File: src/rtl/dice_roller.sv
// rtl/dice_roller.sv - debounced roll button driving two spinning mod-6 dice
// Optional DICE_LFSR_EN: s2 steps on an 8-bit LFSR bit instead of the s1 wrap.
module dice_roller #(
  parameter int DEBOUNCE_CYCLES = 500000
) (
  input  logic       clock,
  input  logic       reset,
  input  logic       roll_n,
  output logic       roll_valid,
  output logic [2:0] die1,
  output logic [2:0] die2,
  output logic [3:0] sum,
  output logic       spinning,
  output logic [7:0] roll_count
);

  localparam logic [2:0] S_IDLE         = 3'd0;
  localparam logic [2:0] S_PRESS_WAIT   = 3'd1;
  localparam logic [2:0] S_SPIN         = 3'd2;
  localparam logic [2:0] S_RELEASE_WAIT = 3'd3;
  localparam logic [2:0] S_DONE         = 3'd4;

  localparam logic [19:0] CNT_LAST = 20'(DEBOUNCE_CYCLES - 1);

  logic        p_meta;
  logic        p_s;
  logic [2:0]  state;
  logic [19:0] cnt;
  logic [2:0]  s1;
  logic [2:0]  s2;
  logic        s2_step;

  always_ff @(posedge clock or posedge reset) begin
    if (reset) begin
      p_meta <= 1'b0;
      p_s    <= 1'b0;
    end else begin
      p_meta <= ~roll_n;
      p_s    <= p_meta;
    end
  end

`ifdef DICE_LFSR_EN
  logic [7:0] lfsr;

  always_ff @(posedge clock or posedge reset) begin
    if (reset) begin
      lfsr <= 8'h01;
    end else begin
      lfsr <= {lfsr[6:0], lfsr[7] ^ lfsr[5] ^ lfsr[4] ^ lfsr[3]};
    end
  end

  assign s2_step = lfsr[0];
`else
  assign s2_step = (s1 == 3'd6);
`endif

  // Spin counters persist across rolls; only reset clears them.
  always_ff @(posedge clock or posedge reset) begin
    if (reset) begin
      s1 <= 3'd1;
      s2 <= 3'd1;
    end else if (state == S_SPIN) begin
      s1 <= (s1 == 3'd6) ? 3'd1 : s1 + 3'd1;
      if (s2_step) begin
        s2 <= (s2 == 3'd6) ? 3'd1 : s2 + 3'd1;
      end
    end
  end

  always_ff @(posedge clock or posedge reset) begin
    if (reset) begin
      state      <= S_IDLE;
      cnt        <= 20'd0;
      die1       <= 3'd1;
      die2       <= 3'd1;
      sum        <= 4'd2;
      roll_count <= 8'd0;
    end else begin
      case (state)
        S_IDLE: begin
          if (p_s) begin
            state <= S_PRESS_WAIT;
            cnt   <= 20'd0;
          end
        end
        S_PRESS_WAIT: begin
          if (!p_s) begin
            state <= S_IDLE;
          end else if (cnt == CNT_LAST) begin
            state <= S_SPIN;
          end else begin
            cnt <= cnt + 20'd1;
          end
        end
        S_SPIN: begin
          if (!p_s) begin
            state <= S_RELEASE_WAIT;
            cnt   <= 20'd0;
          end
        end
        S_RELEASE_WAIT: begin
          if (p_s) begin
            state <= S_SPIN;
          end else if (cnt == CNT_LAST) begin
            // Results are loaded on entry to DONE so they are valid alongside roll_valid.
            state      <= S_DONE;
            die1       <= s1;
            die2       <= s2;
            sum        <= {1'b0, s1} + {1'b0, s2};
            roll_count <= roll_count + 8'd1;
          end else begin
            cnt <= cnt + 20'd1;
          end
        end
        S_DONE: begin
          state <= S_IDLE;
        end
        default: begin
          state <= S_IDLE;
        end
      endcase
    end
  end

  assign roll_valid = (state == S_DONE);
  assign spinning   = (state == S_SPIN);

endmodule

File: config.mk
export PLATFORM = asap7
export DESIGN_NAME = dice_roller
export DESIGN_NICKNAME = d
export VERILOG_FILES = /design/src/rtl/dice_roller.sv
export SDC_FILE = /design/constraint.sdc
export NUM_CORES = 1
export LEC_CHECK = 0
export BUFFER_PORTS_ARGS = -buffer_cell BUFx2_ASAP7_75t_R
export CELL_PAD_IN_SITES_DETAIL_PLACEMENT = 1
export CELL_PAD_IN_SITES_GLOBAL_PLACEMENT = 1
export CORE_AREA = 1 1 10.2 10.4
export CORNER = TC
export DETAILED_ROUTE_END_ITERATION = 6
export DIE_AREA = 0 0 11.2 11.4
export GPL_TIMING_DRIVEN = 0
export PLACE_DENSITY = 0.91
export SETUP_SLACK_MARGIN = 40.0
export SLEW_MARGIN = 10
export SYNTH_ARGS = -nofsm -noshare
export SYNTH_HDL_FRONTEND = slang
export SYNTH_SLANG_ARGS = --single-unit
File: constraint.sdc
# times in ps, capacitances in fF
create_clock -name clock -period 340 [get_ports clock]
set_clock_uncertainty 10 [all_clocks]
set_input_delay 85 -clock clock [delete_from_list [all_inputs] [get_ports clock]]
set_output_delay 85 -clock clock [all_outputs]
set_load 0.5 [all_outputs]
==> flow_metrics.env, run 1 <==
export IMPL_ys_seq_elements=49
export IMPL_finalHoldViolCount=0
export IMPL_slowest_delay_ps=69
export IMPL_overflow=0
export IMPL_die_h_um=11.4
export IMPL_finalHoldWorstSlack_ps=6.37
export IMPL_ctsHtreeMaxLevel=2
export IMPL_layoutNonFillerInstCount=476
export IMPL_yosysUniqueCellTypes=37
export IMPL_cp_slowest_cell="DFFASRHQNx1"
export IMPL_vias_per_cell=6.86
export IMPL_diodes=0
export IMPL_fin_crit_ps=332
export IMPL_syn2layout_area_growth_pct=30.3
export IMPL_ys_warn_count=1
export IMPL_setup_viol=0
export IMPL_grt_pass1_wl_um=1580
export IMPL_grt_use_total=0.0945
export IMPL_fmax_mhz=3020
export IMPL_grt_pass1_vias=3064
export IMPL_worstSetupEndpointType="flip-flop"
export IMPL_critPathKind="reg -> reg"
export IMPL_final_util=0.627
export IMPL_ys_async_sr_fraction=1.00
export IMPL_drc_errors=0
export IMPL_worst_pin_slew_ps=110
export IMPL_vias=3267
export IMPL_die_w_um=11.2
export IMPL_core_area_sq_um=83.8
export IMPL_start_util=0.481
export IMPL_cts_buffer_depth=2
export IMPL_synthesis_area_sq_um=40.3
export IMPL_cellPowerDensity_mw_per_mm2=4120
export IMPL_holdCritPathClass="in -> reg"
export IMPL_rsz0062_at_grt="yes"
export IMPL_detail_route_first_pass_iterations=3
export IMPL_worstPathArrival_ps=364
export IMPL_io_pins=23
export IMPL_clock_sinks=49
export IMPL_required_ps=372
export IMPL_ys_flop_type="DFFASRHQNx1"
export IMPL_crit_chain="BUFx6f > OR2x2 > OR5x1 > OR4x2 > NAND2x2 > AO221x1"
export IMPL_finalCritPeriodShare=0.975
export IMPL_placedCellCount=422
export IMPL_wire_per_inst_um=2.18
export IMPL_final_cell_mix="DFFASRHQNx1, TIEHIx1, BUFx3"
export IMPL_rows=34
export IMPL_clk_latency_ps=62
export IMPL_cts_root_buf="BUFx2"
export IMPL_ys_seq_area_frac=0.461
export IMPL_dpl_hpwl_um=620
export IMPL_drive_above_1_share=0.350
export IMPL_p_leak_nw=47.4
export IMPL_die_area_sq_um=128
export IMPL_vdd_drop_max_v=0.00185
export IMPL_drt_wl_total_um=1040
export IMPL_gp_congestion=0.573
export IMPL_drv_cap=0
export IMPL_relSlewSlack=0.656
export IMPL_crit_fanout=5
export IMPL_outcome="completed"
export IMPL_finalMaxSlewViolations=0
export IMPL_cts_inserted_buffers=5
export IMPL_syn_area_per_cell_sq_um=0.142
export IMPL_nets=412
export IMPL_clk_pin_slew_ps=52
export IMPL_detail_route_antenna_nets=0
export IMPL_grt_start_max_net_pins=27
export IMPL_io_buffers=22
export IMPL_synth_cells=283
export IMPL_cp_start_kind="flip-flop"
export IMPL_cts_tree="done"
export IMPL_dr_first_iter_drc_count=117
## metrics by stage
step	area [sq um]	setup TNS, ps	setup slack, ps	power [mW]
4_1_cts	51.4	0	20.0	0.213
6_report	52.5	0	8.43	0.216
3_3_place_gp	46.4	-92.6	-18.6	0.122
3_5_place_dp	46.8	-11.4	-3.18	0.123
2_1_floorplan	42.9	0	18.6	0.119
5_1_grt	52.5	0	0.545	0.223
## cell usage after synthesis, types with 6 or more instances
cell,n,area [sq um]
INVx1,49,2.14
AND3x1,7,0.612
NAND2x1,21,1.84
AO21x1,10,0.875
XNOR2x2,7,1.12
OR3x1,25,2.19
OA21x2,12,1.22
OR4x1,14,1.43
DFFASRHQNx1,49,18.6
NOR2x1,11,0.962
AND2x2,9,0.787
OR5x1,6,0.700
## power by group
part           internal (mW)  switching, mW
clock network         0.0291         0.0619
logic                0.00874         0.0182
registers             0.0972        0.00135
## kinds of logic after synthesis
family                   count (synthesis)  share of synthesized area
AO/OA/AOI/OAI                           52                      0.151
other                                    1                    0.00109
adder cells (fa/ha/maj)                  2                     0.0101
flip-flops                              49                      0.461
buffers and inverters                   59                     0.0753
XOR/XNOR                                12                     0.0489
AND/OR/NAND/NOR                        108                      0.253
## flip-flops by register name, indices dropped and copies added, names as in the netlist, 3 cells and up
register / flops
die1: 3
s1: 3
cnt: 20
state: 3
sum: 4
roll_count: 8
die2: 3
s2: 3
## area by class of cell
cell class	instances	area, sq um
clock inverters	2	0.219
clock buffers	6	0.539
tie cells	49	2.14
inverters	51	2.38
plain buffers	8	1.05
repair buffers	68	6.12
fillers	638	31.3
flip-flops and latches	49	18.6
multi-input cells	175	19.5
well taps	68	1.98
## worst max-delay path, delay by kind of cell, from the launching register on
| kind | cells | cell delay (ps) |
|---|---|---|
| AOI/OAI and AO/OA | 1 | 35 |
| DFF | 1 | 69 |
| buffers and inverters | 1 | 22 |
| and+or+nand+nor | 4 | 175 |
## what timing repair did
item / 4_1_cts / 5_1_grt
hold buffers: 0 / 0
resized for setup: 16 / 7
setup buffers: 35 / 10
setup endpoints to repair: 43 / 43
gates cloned: 1 / 0
pin swaps: 30 / 21
## worst paths after layout
| check | end | start | slack (ps) | depth (start not counted) |
|---|---|---|---|---|
| max reg2reg | cnt[4]$_DFFE_PP0P_ | cnt[13]$_DFFE_PP0P_ | 8 | 6 |
| min reg2reg | p_s$_DFF_PP0_ | p_meta$_DFF_PP0_ | 35 | 1 |
| max in group asynchronous | s1[0]$_DFFE_PP1P_ | reset | 193 | 3 |
| min | p_meta$_DFF_PP0_ | roll_n | 6 | 2 |
| max | cnt[4]$_DFFE_PP0P_ | cnt[13]$_DFFE_PP0P_ | 8 | 6 |
| min in group asynchronous | roll_count[6]$_DFFE_PP0P_ | reset | 27 | 2 |
## layer usage
layer	wire (um)	track usage	vias up
M1	-	-	1156
M4	87	0.0143	28
M6	0	0	0
M7	0	0	-
M2	336	0.204	1858
M3	594	0.219	225
M5	19	0.0166	0
Power figures use the tool's default switching activity.
==> inputs of run 2 (changes only) <==
Clock period 340 ps to 354 ps, I/O delays scaled along.
==> flow_metrics.env, run 2 (same netlist as run 1, synthesis figures left out) <==
export IMPL_outcome="completed"
export IMPL_clock_sinks=49
export IMPL_fillers=619
export IMPL_dr_first_iter_drc_count=33
export IMPL_worstSetupEndpointType="flip-flop"
export IMPL_wl_m2_um=325
export IMPL_detail_route_first_pass_iterations=4
export IMPL_syn2layout_area_growth_pct=28.3
export IMPL_critPathBufInv=1
export IMPL_rsz0062_at_grt="yes"
export IMPL_critPathKind="reg -> reg"
export IMPL_die_h_um=11.4
export IMPL_holdCritPathClass="in -> reg"
export IMPL_cts_tree="done"
export IMPL_multi_input_area_sq_um=19.4
export IMPL_detail_route_antenna_nets=0
export IMPL_ff2ff_setup_slack_ps=28
export IMPL_cp_slowest_cell="DFFASRHQNx1"
export IMPL_grt_pass1_wl_um=1530
export IMPL_pwr_share_seq=0.469
export IMPL_dpl_instance_area_sq_um=46.5
export IMPL_p_leak_nw=46.0
export IMPL_diodes=0
export IMPL_reg_top3="cnt: 20 flops, roll_count: 8 flops, sum: 4 flops"
export IMPL_cellPowerDensity_mw_per_mm2=3940
export IMPL_die_w_um=11.2
export IMPL_crit_chain="NAND2x1 > OR5x1 > OR4x2 > NAND2x2 > INVx5 > AOI22x1"
export IMPL_vias_per_cell=6.86
export IMPL_wl_m4_um=78
export IMPL_crit_fanout=6
export IMPL_final_cell_mix="DFFASRHQNx1, TIEHIx1, INVx1"
export IMPL_finalMaxSlewViolations=0
export IMPL_dpl_hpwl_um=607
export IMPL_clk_pin_slew_ps=51
export IMPL_vias=3189
export IMPL_top_layer_used="M5"
export IMPL_power_frac_comb=0.109
export IMPL_drive_above_1_share=0.335
export IMPL_worstPathArrival_ps=354
export IMPL_register_area_sq_um=18.6
export IMPL_io_pins=23
export IMPL_overflow=0
export IMPL_cp_start_kind="flip-flop"
export IMPL_core_area_sq_um=83.8
export IMPL_slowest_delay_ps=91
export IMPL_clock_power_share=0.422
export IMPL_path_delay_family="simple AND/OR/NAND/NOR gates"
export IMPL_grt_pass1_vias=3002
export IMPL_finalCritPeriodShare=0.921
export IMPL_regMostFlops="cnt"
export IMPL_layout_setup_ws_ps=27.9
export IMPL_dr_wl_m3_um=530
export IMPL_switchingPower_mw=0.0756
export IMPL_drc_errors=0
export IMPL_grt_use_total=0.0926
export IMPL_cts_buffer_depth=2
export IMPL_relSlewSlack=0.660
export IMPL_finalHoldWorstSlack_ps=16.0
export IMPL_io_buffers=22
export IMPL_post_place_ws_ps=13.4
export IMPL_clk_latency_ps=60
export IMPL_fin_crit_ps=326
export IMPL_cts_root_buf="BUFx2"
export IMPL_fmax_mhz=3070
export IMPL_finalHoldViolCount=0
export IMPL_sw_frac_of_total=0.372
export IMPL_drv_cap=0
export IMPL_intPower_mw=0.128
export IMPL_final_cell_area_sq_um=51.7
export IMPL_start_util=0.481
export IMPL_required_ps=382
export IMPL_die_area_sq_um=128
export IMPL_gp_congestion=0.574
export IMPL_rows=34
export IMPL_worst_pin_slew_ps=109
export IMPL_wire_per_inst_um=2.06
export IMPL_nets=401
export IMPL_grt_start_max_net_pins=28
export IMPL_vdd_drop_max_v=0.00227
export IMPL_drt_wl_total_um=959
export IMPL_largest_register_ffs=20
export IMPL_ctsHtreeMaxLevel=2
export IMPL_setup_viol=0
export IMPL_cts_inserted_buffers=5
## run 2: changes by cell type in the layout (fill, tap and decap cells not counted), sizes merged
cell,before,now
BUF,82,71
## run 2: per-layer routing
| metal | GRT usage | up-vias |
|---|---|---|
| M7 | 0 | - |
| M6 | 0 | 0 |
| M5 | 0.0223 | 0 |
| M4 | 0.0156 | 31 |
| M3 | 0.204 | 214 |
| M2 | 0.205 | 1810 |
| M1 | - | 1134 |
## run 2: final timing paths
| check | startpoint | cells past startpoint | end |
|---|---|---|---|
| setup / recovery | cnt[5]$_DFFE_PP0P_ | 6 | cnt[2]$_DFFE_PP0P_ |
| hold / removal | roll_n | 2 | p_meta$_DFF_PP0_ |
| setup reg to reg | cnt[5]$_DFFE_PP0P_ | 6 | cnt[2]$_DFFE_PP0P_ |
| hold reg to reg | p_meta$_DFF_PP0_ | 1 | p_s$_DFF_PP0_ |
| max in group asynchronous | reset | 3 | s2[0]$_DFFE_PP1P_ |
| min in group asynchronous | reset | 2 | cnt[8]$_DFFE_PP0P_ |
## run 2: power by group through the flow
stage | clock (mW) | combinational (mW) | sequential [mW]
6_report | 0.0859 | 0.0222 | 0.0954
5_1_grt | 0.0912 | 0.0234 | 0.0956
4_1_cts | 0.0871 | 0.0212 | 0.0953
3_5_place_dp | 0 | 0.0186 | 0.0998
3_3_place_gp | 0 | 0.0171 | 0.0997
2_1_floorplan | 0 | 0.0151 | 0.0995
## run 2: layout make-up
cell class / instances / share of cell area
multi-input combinational: 175 / 0.376
tap: 68 / 0.0384
buffer: 8 / 0.0203
sequential: 49 / 0.359
timing repair buffer: 57 / 0.104
inverter: 51 / 0.0462
tie: 49 / 0.0415
clock inverter: 2 / 0.00423
clock buffer: 6 / 0.0104
## run 2: per-stage QoR
step / util / TNS (ps) / total power, mW / std cells
2_1_floorplan: - / 0 / 0.115 / 331
6_report: 0.617 / 0 / 0.204 / 465
5_1_grt: 0.617 / 0 / 0.210 / 465
3_3_place_gp: 0.550 / -33.7 / 0.117 / 421
3_5_place_dp: 0.554 / 0 / 0.118 / 422
4_1_cts: 0.605 / 0 / 0.204 / 460
## run 2: worst register-to-register path, delay by kind of cell (launching register included)
| kind | cells | stage delay (ps) |
|---|---|---|
| AOI/OAI and AO/OA | 1 | 17 |
| DFF | 1 | 91 |
| buffers and inverters | 1 | 16 |
| and+or+nand+nor | 4 | 169 |
## run 2: repair_timing
item / in CTS / in global routing
setup endpoints to repair: 35 / 35
cloned: 1 / 0
setup buffers: 29 / 5
hold endpoints to repair: 0 / 0
gates resized for setup: 19 / 13
hold buffers: 0 / 0
pin swaps: 19 / 22
==> inputs of run 3 (changes only) <==
==> constraint.sdc (replaced) <==
# times in ps, capacitances in fF
create_clock -name clock -period 354 [get_ports clock]
set_clock_uncertainty 10 [all_clocks]
set_input_delay 70.8 -clock clock [delete_from_list [all_inputs] [get_ports clock]]
set_output_delay 70.8 -clock clock [all_outputs]
set_load 0.5 [all_outputs]
==> flow_metrics.env, run 3 (same netlist as run 1, synthesis figures left out) <==
export IMPL_vias=3268
export IMPL_worst_pin_slew_ps=110
export IMPL_placedCellCount=422
export IMPL_layoutNonFillerInstCount=471
export IMPL_clk_latency_ps=62
export IMPL_grt_start_max_net_pins=28
export IMPL_vdd_drop_max_v=0.00159
export IMPL_grt_pass1_vias=2947
export IMPL_diodes=0
export IMPL_dpl_hpwl_um=607
export IMPL_total_power_mw=0.206
export IMPL_top_usage_layer="M2"
export IMPL_drive_above_1_share=0.340
export IMPL_cts_buffer_depth=2
export IMPL_detail_route_first_pass_iterations=6
export IMPL_worstPathArrival_ps=362
export IMPL_die_h_um=11.4
export IMPL_outcome="completed"
export IMPL_gp_congestion=0.574
export IMPL_largest_register_ffs=20
export IMPL_critPathKind="reg -> reg"
export IMPL_drc_errors=0
export IMPL_overflow=0
export IMPL_die_w_um=11.2
export IMPL_finalMaxSlewViolations=0
export IMPL_finalHoldViolCount=0
export IMPL_grt_use_total=0.0897
export IMPL_crit_fanout=7
export IMPL_ctsHtreeMaxLevel=2
export IMPL_syn2layout_area_growth_pct=29.1
export IMPL_p_leak_nw=46.4
export IMPL_grt_pass1_wl_um=1490
export IMPL_regMostFlops="cnt"
export IMPL_layout_setup_ws_ps=28.5
export IMPL_relSlewSlack=0.656
export IMPL_fmax_mhz=3070
export IMPL_core_area_sq_um=83.8
export IMPL_grt_m3_usage=0.192
export IMPL_detail_route_antenna_nets=0
export IMPL_holdCritPathClass="in -> reg"
export IMPL_fillers=618
export IMPL_io_buffers=22
export IMPL_m2_usage=0.203
export IMPL_rows=34
export IMPL_cts_root_buf="BUFx2"
export IMPL_nets=407
export IMPL_dr_first_iter_drc_count=30
export IMPL_drt_wl_total_um=1030
export IMPL_post_place_ws_ps=13.4
export IMPL_cts_inserted_buffers=5
export IMPL_reg_top3="cnt: 20 flops, roll_count: 8 flops, sum: 4 flops"
export IMPL_cellPowerDensity_mw_per_mm2=3970
export IMPL_cts_tree="done"
export IMPL_m4_usage=0.0130
export IMPL_io_pins=23
export IMPL_wire_per_inst_um=2.19
export IMPL_clk_pin_slew_ps=48
export IMPL_setup_viol=0
export IMPL_finalCritPeriodShare=0.919
export IMPL_worstSetupEndpointType="flip-flop"
export IMPL_final_cell_mix="DFFASRHQNx1, TIEHIx1, INVx1"
export IMPL_fin_crit_ps=325
export IMPL_die_area_sq_um=128
export IMPL_rsz0062_at_grt="yes"
export IMPL_clock_sinks=49
export IMPL_required_ps=391
export IMPL_drv_cap=0
export IMPL_cp_start_kind="flip-flop"
export IMPL_vias_per_cell=6.94
export IMPL_setup_tns_ps=0
export IMPL_start_util=0.481
-- run 3: worst paths after layout --
kind / startpoint / cells past startpoint / endpoint / slack [ps]
min in group asynchronous: reset / 2 / roll_count[7]$_DFFE_PP0P_ / 14
worst max register to register: cnt[13]$_DFFE_PP0P_ / 8 / sum[0]$_DFFE_PP0P_ / 29
worst min-delay path: roll_n / 3 / p_meta$_DFF_PP0_ / 11
worst max-delay path: cnt[13]$_DFFE_PP0P_ / 8 / sum[0]$_DFFE_PP0P_ / 29
worst min register to register: p_meta$_DFF_PP0_ / 1 / p_s$_DFF_PP0_ / 32
max in group asynchronous: reset / 3 / s1[0]$_DFFE_PP1P_ / 223
-- run 3: routing by layer --
| layer | wire (um) | part of all wire | vias to the layer above |
|---|---|---|---|
| M1 | - | - | 1146 |
| M4 | 86 | 0.083 | 32 |
| M6 | 0 | 0 | 0 |
| M3 | 577 | 0.56 | 230 |
| M5 | 25 | 0.024 | 0 |
| M2 | 340 | 0.33 | 1860 |
| M7 | 0 | 0 | - |
-- run 3: power by group --
group	total, mW	leakage (nW)	internal [mW]	switching (mW)
registers	0.0953	7.02	0.0933	0.00196
logic	0.0241	38.5	0.00749	0.0166
clock network	0.0869	0.861	0.0280	0.0589
total	0.206	46.4	0.129	0.0774
-- run 3: what timing repair did --
item | in CTS | in global routing
pin swaps | 18 | 19
cloned | 1 | 0
hold buffers | 1 | 0
endpoints found under the setup margin | 34 | 36
endpoints found under the hold margin | 1 | 0
gates resized for setup | 17 | 11
setup buffers | 25 | 14
-- run 3: area by class of cell --
| cell class | count | area [sq um] | area share |
|---|---|---|---|
| Multi-Input combinational cell | 175 | 19.4 | 0.372 |
| Sequential cell | 49 | 18.6 | 0.357 |
| Timing Repair Buffer | 63 | 5.74 | 0.110 |
| Inverter | 51 | 2.38 | 0.0457 |
| Tie cell | 49 | 2.14 | 0.0412 |
| Tap cell | 68 | 1.98 | 0.0381 |
| Buffer | 8 | 1.05 | 0.0202 |
| Clock buffer | 6 | 0.539 | 0.0104 |
| Clock inverter | 2 | 0.219 | 0.00421 |
-- run 3: critical path: stages (launching register included) --
cell and delay (ps):
DFFASRHQNx1 69, BUFx6f 22, OR2x2 25, OR5x1 56, OR4x1 45, BUFx6f 25, BUFx12f 20, NAND2x2 11
OA21x2 25
-- run 3: through the flow --
| stage | hold slack (ps) | instance area, sq um | utilization |
|---|---|---|---|
| 5_1_grt | 8.70 | 52.0 | 0.621 |
| 4_1_cts | 11.1 | 50.4 | 0.601 |
| 3_5_place_dp | 39.0 | 46.5 | 0.554 |
| 6_report | 11.3 | 52.0 | 0.621 |
| 2_1_floorplan | 36.6 | 42.5 | - |
| 3_3_place_gp | 37.1 | 46.1 | 0.550 |
